### src/rtl/tick_stopwatch_pkg.sv
// Shared types and constants for the tick-driven mm:ss stopwatch.
package stopwatch_pkg;

  // Control FSM states
  typedef enum logic [1:0] {
    IDLE  = 2'd0,
    RUN   = 2'd1,
    PAUSE = 2'd2
  } sw_state_e;

  // One BCD digit
  typedef logic [3:0] bcd_t;

  // Wrap points of the fixed digits; the minute tens limit is a top-level parameter
  localparam bcd_t SEC_ONES_MAX = 4'd9;
  localparam bcd_t SEC_TENS_MAX = 4'd5;
  localparam bcd_t MIN_ONES_MAX = 4'd9;

endpackage

### src/rtl/tick_stopwatch_bcd_digit_counter.sv
// Single BCD digit that counts 0..MAX and produces a carry on the increment
// that wraps it back to 0. Carries are combinational so a whole chain of
// digits settles on the same clock edge.
module bcd_digit_counter
  import stopwatch_pkg::*;
#(
  parameter bcd_t MAX = 4'd9
) (
  input  logic clk,
  input  logic rst,
  input  logic clr,
  input  logic inc_in,
  output bcd_t digit,
  output logic carry_out
);

  bcd_t digit_q;
  bcd_t digit_d;
  logic at_max;

  assign at_max = (digit_q == MAX);

  // Next digit value: clear has priority over increment
  always_comb begin
    digit_d = digit_q;
    if (clr) begin
      digit_d = '0;
    end else if (inc_in) begin
      digit_d = at_max ? '0 : digit_q + 4'd1;
    end
  end

  // Digit register
  always_ff @(posedge clk) begin
    if (rst) begin
      digit_q <= '0;
    end else begin
      digit_q <= digit_d;
    end
  end

  assign digit     = digit_q;
  assign carry_out = inc_in & at_max;

endmodule

### src/rtl/tick_stopwatch.sv
// mm:ss BCD stopwatch advanced by rising edges of a slow square wave that
// lives in the clk domain (used as data, never as a clock).
// Optional feature macro: LAP_HOLD_EN -- when defined, lap freezes the
// displayed digits on a snapshot while the internal count keeps going.
module tick_stopwatch
  import stopwatch_pkg::*;
#(
  parameter int TICKS_PER_COUNT = 1,
  parameter int MAX_MIN_TENS    = 5
) (
  input  logic       clk,
  input  logic       rst,
  input  logic       tick_in,
  input  logic       start_stop,
  input  logic       clear,
  input  logic       lap,
  output logic [3:0] sec_ones,
  output logic [3:0] sec_tens,
  output logic [3:0] min_ones,
  output logic [3:0] min_tens,
  output logic       running,
  output logic       rollover
);

  localparam logic [7:0]  PRE_LAST  = 8'(TICKS_PER_COUNT - 1);
  localparam logic [15:0] DIGIT_MAX = {4'(MAX_MIN_TENS), MIN_ONES_MAX,
                                       SEC_TENS_MAX, SEC_ONES_MAX};

  sw_state_e  state_q;
  logic       running_q;
  logic       tick_q;
  logic       tick_rise;
  logic [7:0] pre_q;
  logic [7:0] pre_d;
  logic       count_en;
  logic       inc;
  logic       rollover_q;
  logic [4:0] carry;
  bcd_t       live [4];
  bcd_t       disp [4];

  // Delayed copy of tick_in for edge detection; resets high so a tick_in
  // already high at reset release is not seen as an edge
  always_ff @(posedge clk) begin
    if (rst) begin
      tick_q <= 1'b1;
    end else begin
      tick_q <= tick_in;
    end
  end

  assign tick_rise = tick_in & ~tick_q;

  // Only edges seen in RUN (pre-transition state) advance the prescaler
  assign count_en = (state_q == RUN) & tick_rise & ~clear;
  assign inc      = count_en & (pre_q == PRE_LAST);

  // Prescaler next value: PAUSE simply holds it, clear zeroes it
  always_comb begin
    pre_d = pre_q;
    if (clear) begin
      pre_d = '0;
    end else if (count_en) begin
      pre_d = (pre_q == PRE_LAST) ? '0 : pre_q + 8'd1;
    end
  end

  // Prescaler register
  always_ff @(posedge clk) begin
    if (rst) begin
      pre_q <= '0;
    end else begin
      pre_q <= pre_d;
    end
  end

  // Start/stop/clear control FSM with registered running flag
  always_ff @(posedge clk) begin
    if (rst) begin
      state_q   <= IDLE;
      running_q <= 1'b0;
    end else if (clear) begin
      state_q   <= IDLE;
      running_q <= 1'b0;
    end else if (start_stop) begin
      unique case (state_q)
        IDLE: begin
          state_q   <= RUN;
          running_q <= 1'b1;
        end
        RUN: begin
          state_q   <= PAUSE;
          running_q <= 1'b0;
        end
        PAUSE: begin
          state_q   <= RUN;
          running_q <= 1'b1;
        end
        default: begin
          state_q   <= IDLE;
          running_q <= 1'b0;
        end
      endcase
    end
  end

  // Digit chain: each digit's carry is the next digit's increment
  assign carry[0] = inc;

  generate
    for (genvar gi = 0; gi < 4; gi++) begin : g_digit
      bcd_digit_counter #(
        .MAX(DIGIT_MAX[gi*4 +: 4])
      ) u_digit (
        .clk      (clk),
        .rst      (rst),
        .clr      (clear),
        .inc_in   (carry[gi]),
        .digit    (live[gi]),
        .carry_out(carry[gi+1])
      );
    end
  endgenerate

  // Full wrap to 00:00 shows up as a single-cycle pulse alongside the new digits
  always_ff @(posedge clk) begin
    if (rst) begin
      rollover_q <= 1'b0;
    end else begin
      rollover_q <= carry[4];
    end
  end

`ifdef LAP_HOLD_EN
  logic hold_q;
  bcd_t snap_q [4];

  // Lap toggles the display hold and captures the live digits when entering hold
  always_ff @(posedge clk) begin
    if (rst) begin
      hold_q <= 1'b0;
      for (int i = 0; i < 4; i++) begin
        snap_q[i] <= '0;
      end
    end else if (clear) begin
      hold_q <= 1'b0;
    end else if (lap && (state_q != IDLE)) begin
      hold_q <= ~hold_q;
      if (!hold_q) begin
        for (int i = 0; i < 4; i++) begin
          snap_q[i] <= live[i];
        end
      end
    end
  end

  // Display mux: snapshot while held, live count otherwise
  always_comb begin
    for (int i = 0; i < 4; i++) begin
      disp[i] = hold_q ? snap_q[i] : live[i];
    end
  end
`else
  logic unused_lap;
  assign unused_lap = lap;

  // Display always shows the live count
  always_comb begin
    for (int i = 0; i < 4; i++) begin
      disp[i] = live[i];
    end
  end
`endif

  assign sec_ones = disp[0];
  assign sec_tens = disp[1];
  assign min_ones = disp[2];
  assign min_tens = disp[3];
  assign running  = running_q;
  assign rollover = rollover_q;

endmodule
### config.mk
export PLATFORM = asap7
export DESIGN_NAME = tick_stopwatch
export DESIGN_NICKNAME = d
export VERILOG_FILES = /design/src/rtl/tick_stopwatch_pkg.sv /design/src/rtl/tick_stopwatch_bcd_digit_counter.sv /design/src/rtl/tick_stopwatch.sv
export SDC_FILE = /design/constraint.sdc
export NUM_CORES = 1
export LEC_CHECK = 0
export BUFFER_PORTS_ARGS = -buffer_cell BUFx2_ASAP7_75t_R
export CORE_ASPECT_RATIO = 0.8
export CORE_MARGIN = 1
export CORE_UTILIZATION = 25
export CORNER = WC
export CTS_CLUSTER_SIZE = 14
export DETAILED_ROUTE_END_ITERATION = 10
export PLACE_DENSITY = 0.55
export SLEW_MARGIN = 10
export SYNTH_ARGS = -nofsm -noshare
export SYNTH_HDL_FRONTEND = slang
export SYNTH_SLANG_ARGS = --single-unit
### constraint.sdc
# times in ps, capacitances in fF
create_clock -name clk -period 1225 [get_ports clk]
set_input_delay 183.75 -clock clk [delete_from_list [all_inputs] [get_ports clk]]
set_output_delay 183.75 -clock clk [all_outputs]
set_load 2 [all_outputs]
==> impl_metrics.yaml <==
global_route:
  gr-usage-all-layers_pct: 3.78
  grt_pass1_wl_um: 619
  grt_start_max_net_pins: 18
  grt_pass1_vias: 1333
  globalRoute.totalOverflow: 0
drt:
  drt_pre_antenna_iters: 3
  vias: 1479
  final_antenna_net_count: 0
  drt-wirelength-per-cell_um: 1.53
  drc: 0
  viasPerCell: 6.04
  drt_iter0_markers: 57
  drt-total-wl_um: 376
synthesis:
  yosys_most_used_dff: "DFFHQNx1_ASAP7_75t_R"
  synth-async-reset-ratio_pct: 0
  postSynthNetCount: 170
  netlist.top_cell.by_area: "DFFHQNx1_ASAP7_75t_R"
  synth.cell_area_um2: 21.2
  synthesis.instances: 164
  avgSynthCellArea_um2: 0.129
  ys_seq_elements: 28
  synth-seq-area-share_pct: 38.5
  synth_top_cells_by_area: "DFFHQNx1_ASAP7_75t_R, AND3x1_ASAP7_75t_R, OA21x2_ASAP7_75t_R"
  netlist-cell-type-count: 29
  yosysTopAreaCellShare_pct: 38.5
  number_of_warning_messages_in_the_yosys_log: 1
hold_path:
  hold_path_startpoint: "pre_q[0]"
  min_delay_worst_endpoint: "pre_q[0]"
  worst_hold_class: "reg -> reg"
  hold-path-cell-count: 2
clocking:
  clock_tree.htree_level_count: 1
  cts_resized: 0
  worst_setup_hold_path_clk_slew_ps: 78
  cts_hold_buffers: 0
  cts-root-to-sink-buffers: 2
  ctsRootBufferMaster: "BUFx2_ASAP7_75t_R"
  clock_latency_ps: 80
  post_cts.repair.setup_buffers: 0
  clock_sink_count: 28
  tritoncts.num_buffers: 3
  cts_tree: "done"
critical_path:
  criticalPathCategory: "reg -> out"
  cpMaxStageDelayCell: "DFFHQNx1_ASAP7_75t_R"
  crit_required_ps: 1041
  reg2reg_from: "state_q[1]"
  capture_instance_of_the_worst_register_to_register_path: "pre_q[5]"
  kind_of_launch_point_of_the_worst_setup_path: "flop"
  critPathArrivalTime_ps: 293
  critical_path.max_stage_delay_ps: 141
  worstRegToRegCells: 5
  worst_path_fanout_max: 8
  reg2reg_slack_ps: 793
  worstSetupEndpointType: "primary output"
  worst_path_cell_chain: "INVx2, BUFx2"
pwr:
  switching_power_share_of_the_total_pct: 22.9
  power.leakage_uw: 0.329
  power.density_nw_per_um2: 1300
  power_frac_clock_pct: 27.6
  vdd.ir_drop.worst_mv: 0.413
  p_int_uw: 24.1
  comb_power_share_pct: 4.8
  share_seq_of_total_power_pct: 67.6
  p_sw_uw: 7.29
sta:
  timing_worst_slew_pin_value_ps: 119
  timing.fmax_ghz: 2.10
  finalCritPeriodShare_pct: 38.9
  grt_setup_unrepaired: "false"
  hold_violations: 0
  clock_skew_ps: 11.3
  worst_hold_slack_ps: 105
  timing.final.max_slew_violations: 0
  relSlewSlack_pct: 62.8
  final-setup-viol-count: 0
  finalWorstPathRequiredPeriod_ps: 477
  setup_tns_ps: 0
layout:
  multi_input_comb_area_um2: 11.5
  layout.nets: 192
  diodes: 0
  drive_above_1_share_pct: 39.5
  register_area_um2: 8.16
  n_fill_cell: 380
  syn_to_final_growth_pct: 15.3
  number_of_standard_cells_in_the_final_layout_excluding_fillers: 245
placed_design:
  dpl.hpwl_um: 297
  final_wtd_congestion: 0.527
  placed_cells: 241
  io_buffers: 22
floorplanning:
  floorplan.die_area_um2: 126
  die-width_um: 12.3
  die_h_um: 10.2
  initial_utilization_pct: 25.5
  io_pins: 24
  placeable_core_region_um2: 83.1
  row_count: 30
run_status:
  run_status: "finished, final reports clean"
job:
  timing.max_cap.violations: 0
[flip-flops by register name (all words and copies together) (netlist names)]
signal                 count
running                    1
state_q                    1
pre_q                      8
tick_q                     1
rollover                   1
g_digit.u_digit.digit     16
[cells in the mapped netlist, types with 2 or more instances]
cell type / instances
INVx1_ASAP7_75t_R: 18
AO21x1_ASAP7_75t_R: 6
AOI21x1_ASAP7_75t_R: 4
OR5x2_ASAP7_75t_R: 2
OA21x2_ASAP7_75t_R: 11
BUFx2_ASAP7_75t_R: 4
OR3x1_ASAP7_75t_R: 7
AND5x2_ASAP7_75t_R: 2
NOR2x1_ASAP7_75t_R: 5
OAI21x1_ASAP7_75t_R: 5
AND5x1_ASAP7_75t_R: 4
OR5x1_ASAP7_75t_R: 3
OA211x2_ASAP7_75t_R: 5
AND3x1_ASAP7_75t_R: 14
INVx2_ASAP7_75t_R: 4
AND2x2_ASAP7_75t_R: 11
XOR2x2_ASAP7_75t_R: 4
XNOR2x2_ASAP7_75t_R: 2
OR4x1_ASAP7_75t_R: 5
NAND2x1_ASAP7_75t_R: 7
BUFx3_ASAP7_75t_R: 2
DFFHQNx1_ASAP7_75t_R: 28
AND4x1_ASAP7_75t_R: 5
[final cells by class]
type	count	area share, %
clock buffer	3	0.895
clock inverter	1	0.298
inverter	22	4.18
multi-input combinational	108	47.2
sequential	28	33.4
tap	60	7.16
timing repair buffer	23	6.86
[critical path: cells and delay by family, from the launching register on]
| kind | cells | cell delay, ps |
|---|---|---|
| DFF | 1 | 141 |
| buffers and inverters | 2 | 71 |
[placed cells by master, fill, tap and decap left out]
cell,netlist,final
AO21x1_ASAP7_75t_R,6,6
AND3x1_ASAP7_75t_R,14,14
AND3x2_ASAP7_75t_R,1,1
AND2x2_ASAP7_75t_R,11,11
OR5x1_ASAP7_75t_R,3,3
AND5x1_ASAP7_75t_R,4,4
AND4x1_ASAP7_75t_R,5,5
AOI21x1_ASAP7_75t_R,4,4
XOR2x2_ASAP7_75t_R,4,4
NOR3x1_ASAP7_75t_R,1,1
AND2x4_ASAP7_75t_R,1,1
AND5x2_ASAP7_75t_R,2,2
OR5x2_ASAP7_75t_R,2,2
BUFx2_ASAP7_75t_R,4,26
INVx2_ASAP7_75t_R,4,4
OAI21x1_ASAP7_75t_R,5,5
OR4x2_ASAP7_75t_R,1,1
OR2x4_ASAP7_75t_R,1,1
NOR2x1_ASAP7_75t_R,5,5
OR3x1_ASAP7_75t_R,7,7
AND4x2_ASAP7_75t_R,1,1
NAND2x1_ASAP7_75t_R,7,7
INVx3_ASAP7_75t_R,0,1
OA211x2_ASAP7_75t_R,5,5
OR4x1_ASAP7_75t_R,5,5
OA21x2_ASAP7_75t_R,11,11
DFFHQNx1_ASAP7_75t_R,28,28
INVx1_ASAP7_75t_R,18,18
XNOR2x2_ASAP7_75t_R,2,2
[worst max-delay path by stage]
stage,start,endpoint,cells past startpoint
finish,g_digit[0].u_digit.digit[1],sec_ones[1],2
detailed placement,tick_in,pre_q[5],6
floorplan,tick_in,pre_q[5],5
CTS,g_digit[0].u_digit.digit[1],sec_ones[1],2
global placement,tick_in,pre_q[5],6
global route,g_digit[0].u_digit.digit[1],sec_ones[1],2
[kinds of logic after synthesis]
| family | after synthesis | synth area share [%] |
|---|---|---|
| AOI/OAI and AO/OA | 31 | 15.5 |
| xor gates and xnor gates | 6 | 4.54 |
| buffers and inverters | 28 | 7.02 |
| DFF | 28 | 38.5 |
| and+or+nand+nor | 71 | 34.4 |
[power groups by stage]
stage	logic [uW]	registers (uW)	clock network, uW
5_1_grt	1.60	21.5	9.74
6_report	1.52	21.5	8.76
3_3_place_gp	1.53	22.4	0
4_1_cts	1.54	21.5	9.14
3_5_place_dp	1.54	22.4	0
2_1_floorplan	1.09	22.3	0
[per-layer routing]
layer	vias up	GRT usage, %	wire (um)
M6	0	0	0
M5	0	0.481	7
M4	12	1.76	25
M3	49	6.23	153
M7	-	0	0
M2	797	10.0	190
M1	621	-	-
[through the flow]
step | util, % | total power (uW) | cell area, um2 | worst slack (ps)
after global routing | 29.4 | 32.9 | 24.4 | 729
after CTS | 29.4 | 32.2 | 24.4 | 743
after global placement | 29.1 | 23.9 | 24.1 | 678
final | 29.4 | 31.8 | 24.4 | 748
after floorplan | - | 23.4 | 21.2 | 723
after detailed placement | 29.1 | 23.9 | 24.1 | 677
No activity file was read; power rests on OpenSTA's default activity.
